==> config.mk <==
export PLATFORM = ihp-sg13g2
export DESIGN_NAME = pipe_stage_skid
export DESIGN_NICKNAME = d
export VERILOG_FILES = /design/src/rtl/pipe_stage_skid.sv
export SDC_FILE = /design/constraint.sdc
export NUM_CORES = 1
export LEC_CHECK = 0
export ABC_CLOCK_PERIOD_IN_PS = 7100
export BUFFER_PORTS_ARGS = -buffer_cell sg13g2_buf_2
export CORE_MARGIN = 20
export CORE_UTILIZATION = 57
export CTS_BUF_LIST = sg13g2_buf_4 sg13g2_buf_8
export DETAILED_ROUTE_END_ITERATION = 10
export HOLD_SLACK_MARGIN = 0.03
export PLACE_DENSITY = 0.84
export SYNTH_ARGS = -nofsm -noshare
export SYNTH_HDL_FRONTEND = slang
export SYNTH_SLANG_ARGS = --single-unit
==> constraint.sdc <==
create_clock -name clk -period 7.1 [get_ports clk]
set_input_delay 0.355 -clock clk [delete_from_list [all_inputs] [get_ports clk]]
set_output_delay 0.355 -clock clk [all_outputs]
set_load 0.03 [all_outputs]
==> src/rtl/pipe_stage_skid.sv <==
// Generic inter-stage pipeline register: valid/ready handshake, flush, bubble
// insertion and an optional two-entry skid buffer that keeps in_ready registered.
module pipe_stage_skid #(
  parameter int unsigned       DATA_W   = 128,
  parameter int unsigned       CTRL_W   = 8,
  parameter logic [CTRL_W-1:0] CTRL_NOP = {CTRL_W{1'b0}},
  parameter bit                SKID     = 1'b1
) (
  input  logic              clk,
  input  logic              rst,
  input  logic              in_valid,
  output logic              in_ready,
  input  logic [DATA_W-1:0] in_data,
  input  logic [CTRL_W-1:0] in_ctrl,
  output logic              out_valid,
  input  logic              out_ready,
  output logic [DATA_W-1:0] out_data,
  output logic [CTRL_W-1:0] out_ctrl,
  input  logic              flush,
  output logic [1:0]        occ,
  output logic [15:0]       stall_cycles
);

  typedef enum logic [1:0] {
    ST_EMPTY = 2'd0,
    ST_ONE   = 2'd1,
    ST_TWO   = 2'd2
  } state_t;

  state_t            state_r;
  logic [DATA_W-1:0] main_data_r;
  logic [CTRL_W-1:0] main_ctrl_r;
  logic [DATA_W-1:0] skid_data_r;
  logic [CTRL_W-1:0] skid_ctrl_r;
  logic              valid_r;
  logic              ready_r;
  logic [15:0]       stall_r;
  logic              accept_s;
  logic              dequeue_s;

  // Skid mode keeps ready registered; single-register mode passes out_ready through.
  assign in_ready  = SKID ? ready_r : (!valid_r || out_ready);
  assign accept_s  = in_valid && in_ready;
  assign dequeue_s = valid_r && out_ready;

  // Outputs come straight from the head register, which holds zeros/NOP when empty.
  assign out_valid    = valid_r;
  assign out_data     = main_data_r;
  assign out_ctrl     = main_ctrl_r;
  assign occ          = state_r;
  assign stall_cycles = stall_r;

  // Occupancy FSM: head/skid register loads, bubble clearing, registered valid/ready.
  always_ff @(posedge clk or posedge rst) begin
    if (rst) begin
      state_r     <= ST_EMPTY;
      main_data_r <= {DATA_W{1'b0}};
      main_ctrl_r <= CTRL_NOP;
      skid_data_r <= {DATA_W{1'b0}};
      skid_ctrl_r <= CTRL_NOP;
      valid_r     <= 1'b0;
      ready_r     <= 1'b1;
    end else if (flush) begin
      // A beat dequeued this cycle is already owned downstream; everything else dies.
      state_r     <= ST_EMPTY;
      main_data_r <= {DATA_W{1'b0}};
      main_ctrl_r <= CTRL_NOP;
      skid_data_r <= {DATA_W{1'b0}};
      skid_ctrl_r <= CTRL_NOP;
      valid_r     <= 1'b0;
      ready_r     <= 1'b1;
    end else begin
      case (state_r)
        ST_EMPTY: begin
          if (accept_s) begin
            main_data_r <= in_data;
            main_ctrl_r <= in_ctrl;
            valid_r     <= 1'b1;
            state_r     <= ST_ONE;
          end
        end
        ST_ONE: begin
          if (SKID && accept_s && !dequeue_s) begin
            skid_data_r <= in_data;
            skid_ctrl_r <= in_ctrl;
            ready_r     <= 1'b0;
            state_r     <= ST_TWO;
          end else if (accept_s) begin
            main_data_r <= in_data;
            main_ctrl_r <= in_ctrl;
          end else if (dequeue_s) begin
            main_data_r <= {DATA_W{1'b0}};
            main_ctrl_r <= CTRL_NOP;
            valid_r     <= 1'b0;
            state_r     <= ST_EMPTY;
          end
        end
        ST_TWO: begin
          if (dequeue_s) begin
            main_data_r <= skid_data_r;
            main_ctrl_r <= skid_ctrl_r;
            skid_data_r <= {DATA_W{1'b0}};
            skid_ctrl_r <= CTRL_NOP;
            ready_r     <= 1'b1;
            state_r     <= ST_ONE;
          end
        end
        default: begin
          state_r     <= ST_EMPTY;
          main_data_r <= {DATA_W{1'b0}};
          main_ctrl_r <= CTRL_NOP;
          skid_data_r <= {DATA_W{1'b0}};
          skid_ctrl_r <= CTRL_NOP;
          valid_r     <= 1'b0;
          ready_r     <= 1'b1;
        end
      endcase
    end
  end

  // Saturating back-pressure counter; only rst clears it.
  always_ff @(posedge clk or posedge rst) begin
    if (rst) begin
      stall_r <= 16'd0;
    end else if (valid_r && !out_ready && (stall_r != 16'hFFFF)) begin
      stall_r <= stall_r + 16'd1;
    end
  end

endmodule

---- Yosys cells after proc, flatten, opt, wreduce, memory -nomap -nowiden ----
Cells that the tools add are included.
operators by class
  add/subtract/negate cells ............... 1
  eq/ne operators ......................... 14
  mux-type cells .......................... 37
  reductions and logical operators ........ 12
operators with widths
  cell                     number
  $mux W128                8
  $pmux W128 S3            2
  $mux W8                  8
  $pmux W8 S3              2
  $ne A3 B3 Y1 const B     6
  $add A16 B1 Y16 const B  1
  $ne A16 B16 Y1 const B   1
  $mux W2                  6
  $ne A4 B4 Y1 const B     3
  $mux W1                  8
  $reduce_and A4 Y1        2
  $pmux W1 S3              2
  $pmux W2 S3              1
  $logic_and A1 B1 Y1      5
  $reduce_and A5 Y1        1
  $ne A2 B2 Y1 const B     2
  $reduce_and A3 Y1        1
  $eq A2 B1 Y1 const B     1
  $eq A2 B2 Y1 const B     1
  $logic_not A1 Y1         2
  $logic_not A2 Y1         1
word-level totals
  bits in registers ....................... 292
  bits of input ports ..................... 141

---- Logic depth before layout (Yosys ltp) ----
Gate-level depths: netlist (run 1).
  depth in word-level cells ............... 6
  gate-level depth with buffers ........... 8
  mapped depth without buffers ............ 4

---- Worst setup path before layout (run 1) ----
OpenSTA, ideal clock, no wires.
  path kind ............................... input to register
  start point ............................. input in_valid
  end point ............................... register skid_data_r[43]
  library setup time ...................... 0.122 ns
  data arrival time ....................... 1.128 ns
  setup slack ............................. 5.851 ns
  stages on the path ...................... 7
  path buffers ............................ 3
  cells stage by stage .................... nor2b_1 > a21oi_1 > o21ai_1 > buf_2 > buf_8 > buf_4 > mux2_1
between the ends
  word-level cells in the longest chain between the ends .. 4
RTL lines
  what                                RTL line  text
  start, declared                     11        input logic in_valid,
  $logic_and A1 B1 Y1                 43        assign accept_s = in_valid && in_ready;
  $logic_and A1 B1 Y1                 83        if (SKID && accept_s && !dequeue_s) begin
  $ne A3 B3 Y1 (no source line)       --
  $reduce_and A3 Y1 (no source line)  --
  end signal, assigned                59        skid_data_r <= {DATA_W{1'b0}};
  end signal, assigned                84        skid_data_r <= in_data;
  end signal, assigned                102       skid_data_r <= {DATA_W{1'b0}};
  end, declared                       33        logic [DATA_W-1:0] skid_data_r;
No other way between the ends.
A chain may end at the register's enable or synchronous reset.

---- Worst setup path in the final report (run 1) ----
  start point ............................. register state_r[0], in the netlist occ[0]
  end point ............................... register main_data_r[107], in the netlist out_data[107]
between the ends
  word-level cells in the longest chain between the ends .. 3
RTL lines
  what                                                             RTL line  text
  start, declared                                                  30        state_t state_r;
  start signal, assigned                                           56        state_r <= ST_EMPTY;
  start signal, assigned                                           65        state_r <= ST_EMPTY;
  start signal, assigned                                           79        state_r <= ST_ONE;
  $eq A2 B1 Y1 (tied with other cells)                             73        case (state_r)
  $ne A4 B4 Y1 (no source line) (tied with other cells)            --
  $reduce_and A4 Y1 (no source line) or $mux W128 (tied branches)  --
  end signal, assigned                                             76        main_data_r <= in_data;
  end signal, assigned                                             89        main_data_r <= in_data;
  end signal, assigned                                             92        main_data_r <= {DATA_W{1'b0}};
  end, declared                                                    31        logic [DATA_W-1:0] main_data_r;
Several ways; a longest one is shown, not always the timed one.

==> results of run 1 <==
-- registers in the layout, indices dropped and copies added (netlist names) --
register	cells
out_data	128
skid_ctrl_r	8
out_valid	1
out_ctrl	8
skid_data_r	128
stall_cycles	16
in_ready	1
occ	2
-- cells in the final DEF (no fill, tap or decap) --
cell type          n
sg13g2_a21o_1      1
sg13g2_a21oi_1    17
sg13g2_and2_1    142
sg13g2_and3_1      1
sg13g2_and4_1      2
sg13g2_buf_1     173
sg13g2_buf_2     296
sg13g2_buf_8      49
sg13g2_dfrbpq_1  292
sg13g2_inv_1     147
sg13g2_inv_4       1
sg13g2_mux2_1    275
sg13g2_nand2_1     9
sg13g2_nand2b_1    1
sg13g2_nand3_1   142
sg13g2_nand3b_1    1
sg13g2_nand4_1     6
sg13g2_nor2_1     12
sg13g2_nor2b_1     4
sg13g2_nor3_1      2
sg13g2_nor3_2      1
sg13g2_nor4_1      3
sg13g2_nor4_2      1
sg13g2_o21ai_1   140
sg13g2_or2_1       1
sg13g2_xnor2_1     4
-- through the flow --
step                area (sq um)  util (%)  power (mW)  cells  hold WS, ns
floorplan                  25700         -        3.13   1304        0.299
global placement           28500      64.7        3.32   1673        0.287
detailed placement         28500      64.7        3.33   1673        0.299
CTS                        29700      67.3        4.23   1723        0.225
global route               29700      67.3        4.35   1723        0.225
finish                     29700      67.3        4.23   1723        0.250
-- cell type report --
cell class / instances / area, sq um
clock buffers: 49 / 1160
clock inverters: 1 / 10.9
inverters: 147 / 800
flip-flops and latches: 292 / 14300
multi-input cells: 765 / 9480
repair buffers: 469 / 3940
fillers: 2010 / 14400
-- layer usage --
metal   up-vias  part of all wire, %  GRT usage [%]
Metal5        -                0.033              0
Metal4        2                  2.0         0.0610
Metal3      194                   45           16.8
Metal2     4851                   53           26.1
Metal1     5434                    -              -
-- power breakdown --
part / internal [mW] / total, mW / switching [mW]
clock: 0.510 / 0.911 / 0.400
sequential: 2.49 / 2.57 / 0.0787
combinational: 0.322 / 0.742 / 0.420
-- worst min path at each step --
stage                       endpoint  slack, ns
finish                     out_valid       0.25
global route               out_valid       0.23
CTS                        out_valid       0.23
detailed placement   stall_cycles[9]       0.30
global placement    stall_cycles[10]       0.29
floorplan            skid_data_r[34]       0.30
-- Yosys cell counts, types with 2 or more instances --
cell | n | area, sq um
sg13g2_nor3_1 | 2 | 18.1
sg13g2_nor4_1 | 3 | 32.7
sg13g2_nor2_1 | 12 | 87.1
sg13g2_and2_1 | 142 | 1290
sg13g2_a21oi_1 | 17 | 154
sg13g2_buf_8 | 11 | 259
sg13g2_nand2_1 | 9 | 65.3
sg13g2_o21ai_1 | 140 | 1270
sg13g2_nand3_1 | 142 | 1290
sg13g2_buf_2 | 36 | 327
sg13g2_and4_1 | 2 | 29.0
sg13g2_mux2_1 | 275 | 4990
sg13g2_buf_1 | 30 | 218
sg13g2_dfrbpq_1 | 292 | 14300
sg13g2_buf_4 | 23 | 334
sg13g2_xnor2_1 | 4 | 58.1
sg13g2_nand4_1 | 6 | 65.3
sg13g2_inv_1 | 147 | 800
sg13g2_nor2b_1 | 4 | 36.3
-- kinds of logic after synthesis --
kind of cell	after synthesis	share of synthesized area (%)
XOR/XNOR	4	0.226
buffers and inverters	247	7.53
flip-flops	292	55.6
AND/OR/NAND/NOR	328	11.6
multiplexers	275	19.4
AO/OA/AOI/OAI	158	5.59
==> out/results.txt, run 1 <==
Summed over all cells, the static leakage comes to 1100 nW. From synthesis to final layout, the design area changed by 15.4%. The run gives 0 as the number of hold violations in the final report.

The tools report the critical register-to-register path startpoint as occ[0]. The register bit total from synthesis works out to 292. At the pin with the least slew margin, the transition time is 0.539 ns. Buffers placed on the I/O ports in this run total 296.

Chip width: 252 um. The clock input transition at the sequential cells of the worst setup and hold paths was 0.03 ns; the Metal2 wire length was 27.4 mm. For this design the ratio of total power to cell area is 142 nW/um^2.

The floorplan has 55 rows. The highest cell delay on the worst timing path is 0.42 ns. Entering global routing, the biggest net connects 9 pins. The core region is 44100 sq um. TritonCTS built the clock tree. Clock latency on the worst-skew pair, taken at its later pin, is 0.28 ns. Together, buffers and inverters on the worst path number 7. The ratio of cells with drive above 1 in the final layout was 20.2%; the quantity of gates resized following cts was 0. The detail route stage leaves a number of antenna-violating nets equal to 0.

The number of tap instances was 0; the final RePlAce weighted congestion was 0.581. Class of the tightest hold or removal check: in -> reg. VDD sags by at most 0.00170 V. For the worst setup path, the data arrival time is 2.51 ns. Counting along the longest clock path gives a buffer depth of 3.

The number of vias per cell after detailed routing came out at 6.08. The tool flagged a number of max-cap violations equal to 0. The count of pins over their slew limit was 0. The worst path required time was 7.26 ns.

The number of cells on the worst hold path was 2. The total stage count of the critical path is 10. The worst setup path is captured at a flip-flop. Beginning of the worst hold path: flush. The die covers 63700 sq um. The logs give 51.7 mm for the total wire length and 476 for the detailed router's first-iteration violation count. The logs give 23.3 mm for the detailed-routed wire length on Metal3 and 0 ns for the final sum of negative setup slack. The number of antenna diodes in the final layout is 0. For the total via count in the routed design, the log shows 10500. For this design, the slowest cell found on the critical path is sg13g2_o21ai_1. Hold repair after CTS inserted 0 buffers. The initial antenna violation count was 0; the per-cell routed wire length was 30.0 um. For this run, the leading register cell type out of synthesis is sg13g2_dfrbpq_1.

In this run the cell area of the synthesized design comes to 25700 sq um. Setup repair after global routing left no endpoint under its margin. The detailed-route DRC error count is 0, and the number of sinks driven by the clock tree is 292. The endpoint identified for the worst register-to-register timing path is out_data[107]. The netlist uses 26 different library cells.

The tools report the total of warnings raised by yosys as 1. The via count of the first global-routing pass is 11100, and the worst setup skew after layout is 0.00872 ns. The number of max-fanout violations in the final report was 0. The die is 252 um tall.

For the wire length of the first global-routing pass, the log shows 79.8 mm. The number of nets in the synthesized netlist is 1445. In this run the register-to-register setup slack is 4.75 ns. In this run the worst setup path terminates at out_data[107]. Setup violations remaining at the end of the flow were counted as 0. The tools report the post-place setup slack as 4.58 ns. Counting cells, the worst reg-to-reg path comes to 10.

Buffers inserted during clock tree synthesis total 46. The maximum clock frequency was 425 MHz. The cell count after synthesis is 1304. For the H-tree depth reported by CTS, the log shows 3. For this configuration, the core starts out at a cell density of 58.3%. The routed design uses 1.06 mm of Metal4 wire.

The largest delay contributor family on the critical path is buffers and inverters. The critical path is of the reg -> reg type. Summed over all nets, the half-perimeter wirelength after detailed placement is 41.7 mm.

Post-CTS timing repair inserted 0 buffers for setup. Among the stages of the critical path, the cell type that occurs most often is sg13g2_buf_1. The flow ran to the end, and the final reports show no timing, DRC or antenna violations. For this run, the total global-route usage over all layers was measured as 10.5%. The total grt overflow was 0. The tools report the worst setup path startpoint as occ[0].

For the worst-case setup margin in the final layout, the log shows 4.75 ns. During I/O placement, the number of pins put on the boundary was 297. The final period demand of the worst path came out at 2.35 ns.

The register area share after synthesis was 55.6%; the maximum fanout count along the critical path was 8. The final layout contains 1862 nets. The worst relative slew slack came out at 78.5%. The root buffer cell chosen for the clock tree is sg13g2_buf_8.

Dividing the final minimum period by the clock period gives 33.2%. Kind of launch point of the worst setup path: a flip-flop. Walking the worst path, the cells encountered are inv_1 -> o21ai_1 -> buf_1 -> buf_1 -> buf_1 -> buf_1 -> buf_1 -> buf_1 -> o21ai_1 -> mux2_1. The first detailed-routing pass ran for 4 iterations. A synthesized cell averages 19.7 sq um.
No activity file was read; power rests on OpenSTA's default activity.
==> run 2: changes to the inputs <==
--- a/config.mk
+++ b/config.mk
@@ -5,7 +5,7 @@
 export SDC_FILE = /design/constraint.sdc
 export NUM_CORES = 1
 export LEC_CHECK = 0
-export ABC_CLOCK_PERIOD_IN_PS = 7100
+export ABC_CLOCK_PERIOD_IN_PS = 2200
 export BUFFER_PORTS_ARGS = -buffer_cell sg13g2_buf_2
 export CORE_MARGIN = 20
 export CORE_UTILIZATION = 57
==> constraint.sdc (replaced) <==
create_clock -name clk -period 2.2 [get_ports clk]
set_input_delay 0.11 -clock clk [delete_from_list [all_inputs] [get_ports clk]]
set_output_delay 0.11 -clock clk [all_outputs]
set_load 0.03 [all_outputs]
==> run 2 against run 1 <==
First-iteration DRC count increased by 26%. Critical path depth decreased by 1. Global-route usage increased by 0.15 points. Largest cell class unchanged. Sequential power increased to 3.2 times the previous value. Combinational power increased to 3.3 times the previous value.
==> out/results.txt, run 2 (same netlist as run 1, synthesis figures left out) <==
The worst register-to-register path has a setup slack of 0.46 ns. Across the run, the number of max-cap violations was 0. Most frequent standard cell in the layout excluding fill and tap cells: sg13g2_buf_2. The routed design could run at a clock period as short as 1.82 ns. Setup repair after global routing left no endpoint under its margin. The initial core utilization was 58.3%; the worst relative slew slack was 78.3%.

The tools report the number of inserted filler cells in the final layout as 1994. The worst reg2reg path endpoint is out_data[94]. The standard cell core area was 44100 sq um; the final net count was 1882. The detailed router finished its first iteration with 601 violations. In the layout the commonest cells are 313 x sg13g2_buf_2, 292 x sg13g2_dfrbpq_1, 275 x sg13g2_mux2_1.

The overall die height is 252 um, and the number of search-and-repair iterations in the first detailed-routing pass is 4. The ratio of cells with drive above 1 in the final layout is 21.6%. Entering global routing, the biggest net connects 9 pins.

The sum of buffers and inverters on the critical path works out to 5. The clock tree root driver cell is sg13g2_buf_8. For the pin with the worst max-slew slack, the measured transition is 0.545 ns.

The highest cell delay on the worst timing path works out to 0.39 ns. The number of hold violations in the final report was 0. The run gives 0 as the initial antenna violation count.

For the leakage power total, the log shows 1090 nW. The logs give 3 for the number of buffers between clock root and the deepest sink and 0 for the number of max-fanout violations in the final report. For the total via count in the routed design, the log shows 10600. The critical path arrival is 1.98 ns, and the clock input transition at the sequential cells of the worst setup and hold paths is 0.03 ns. The count of nets left with antenna violations once routing finished came out at 0. The number of buffers inserted by post-CTS setup repair is 0, and the number of input and output port buffers inserted is 296.

Setup violations remaining at the end of the flow were counted as 0. The flow ran to the end, and the final reports show no timing, DRC or antenna violations. In the routed layout, each cell is associated on average with a via count of 6.06.

The final critical path takes up 82.6% of the cycle. The detailed-route DRC error count was 0. The final RePlAce weighted congestion was 0.581; the die footprint was 63700 sq um. Traced cell by cell, the critical path runs through dlygate4sd3_1 -> buf_2 -> nor2_1 -> buf_1 -> buf_1 -> buf_1 -> nand3_1 -> o21ai_1 -> mux2_1. The clock arrives with 0.0119 ns of skew. The worst hold path belongs to the class in -> async. The repair_antennas step left the layout with diodes totalling 0. The tools report the H-tree depth reported by CTS as 3.

The startpoint identified for the worst register-to-register timing path is occ[0]. The slowest stage of the critical path belongs to the cell sg13g2_dlygate4sd3_1. In this run, CTS created clock tree buffers numbering 46. The logs give 0 for the count of pins over their slew limit and 551 MHz for the maximum clock frequency. Count of cells along the worst register-to-register path: 7. TritonCTS built the clock tree.

The largest delay contributor family on the critical path was buffers and inverters. The area growth from synthesis to layout is 16.6%. For the via count of the first global-routing pass, the log shows 11300.

The clock net in this run drives a total of 292 sinks. The per-cell routed wire length is 30.2 um, and the global-route total usage across every layer is 10.7%. The die is 252 um wide. The wire length of the first global-routing pass was 80.8 mm.

Critical path class: in -> reg. Across the VDD grid, the largest voltage drop is 0.00556 V. Once detailed placement completed, the half-perimeter wirelength came to 42.0 mm.

The design received a total of 0 well taps at floorplan. During I/O placement, the number of pins put on the boundary was 297. The tools report the final sum of negative setup slack as 0 ns.

For this design the ratio of total power to cell area is 457 nW/um^2. The tools report the endpoint class of the critical path as a flip-flop. The maximum fanout count along the critical path is 8, and the core occupancy in the finished layout is 68.0%. The logs give 2.36 ns for the worst path required time and 52.6 mm for the total wire length. The tools report the kind of launch point of the worst setup path as an input port.

The logs give 55 for the number of placement rows and 0 for the total grt overflow. The critical path's most frequent cell is sg13g2_buf_1. At the later pin of the worst-skew pair, clock insertion delay measures 0.29 ns.
## run 2: how the worst max path moves through the flow
stage | start | endpoint | slack, ns | cells after the start
after floorplan | rst | in_ready | 0.61 | 1
after CTS | flush | out_data[115] | 0.45 | 9
final | flush | out_data[115] | 0.38 | 9
after global routing | flush | out_data[115] | 0.29 | 9
after global placement | out_valid | out_data[4] | 0.57 | 7
after detailed placement | out_valid | out_data[5] | 0.47 | 7
## run 2: area by class of cell
| class | instances | area, sq um | share of cell area (%) |
|---|---|---|---|
| clock buffer | 49 | 1160 | 3.85 |
| clock inverter | 1 | 10.9 | 0.0363 |
| inverter | 147 | 806 | 2.69 |
| multi-input combinational | 765 | 9480 | 31.6 |
| sequential | 292 | 14300 | 47.7 |
| timing repair buffer | 489 | 4230 | 14.1 |
## run 2: metrics by stage
step / setup WS, ns / std cells / power, mW / area, sq um / hold slack (ns)
after floorplan: 0.607 / 1304 / 10.0 / 25700 / 0.252
after global placement: 0.569 / 1692 / 10.8 / 28800 / 0.279
after detailed placement: 0.470 / 1692 / 10.8 / 28800 / 0.278
after CTS: 0.446 / 1743 / 13.7 / 30000 / 0.0487
after global routing: 0.289 / 1743 / 14.1 / 30000 / 0.0392
final: 0.384 / 1743 / 13.7 / 30000 / 0.0757
## run 2: worst register-to-register path, stage delays in order (launching register included)
cell and delay [ns]:
sg13g2_dfrbpq_1 0.25, sg13g2_inv_1 0.12, sg13g2_o21ai_1 0.46, sg13g2_buf_4 0.27, sg13g2_buf_2 0.15, sg13g2_buf_2 0.16
sg13g2_o21ai_1 0.10, sg13g2_mux2_1 0.12
## run 2: what timing repair did
item / CTS / global route
hold buffers: 1 / 0
resized for setup: 0 / 0
hold endpoints to repair: 2 / 0
## run 2: metal layers
layer   track usage (%)  routed length (um)
Metal4            0.163                1290
Metal3             16.9               23400
Metal2             26.6               27900
Metal5                0                   0
## run 2: where the power goes
| group | internal, mW | switching [mW] | total, mW |
|---|---|---|---|
| logic | 1.08 | 1.36 | 2.45 |
| registers | 8.05 | 0.268 | 8.32 |
| clock network | 1.65 | 1.30 | 2.95 |
| total | 10.8 | 2.93 | 13.7 |
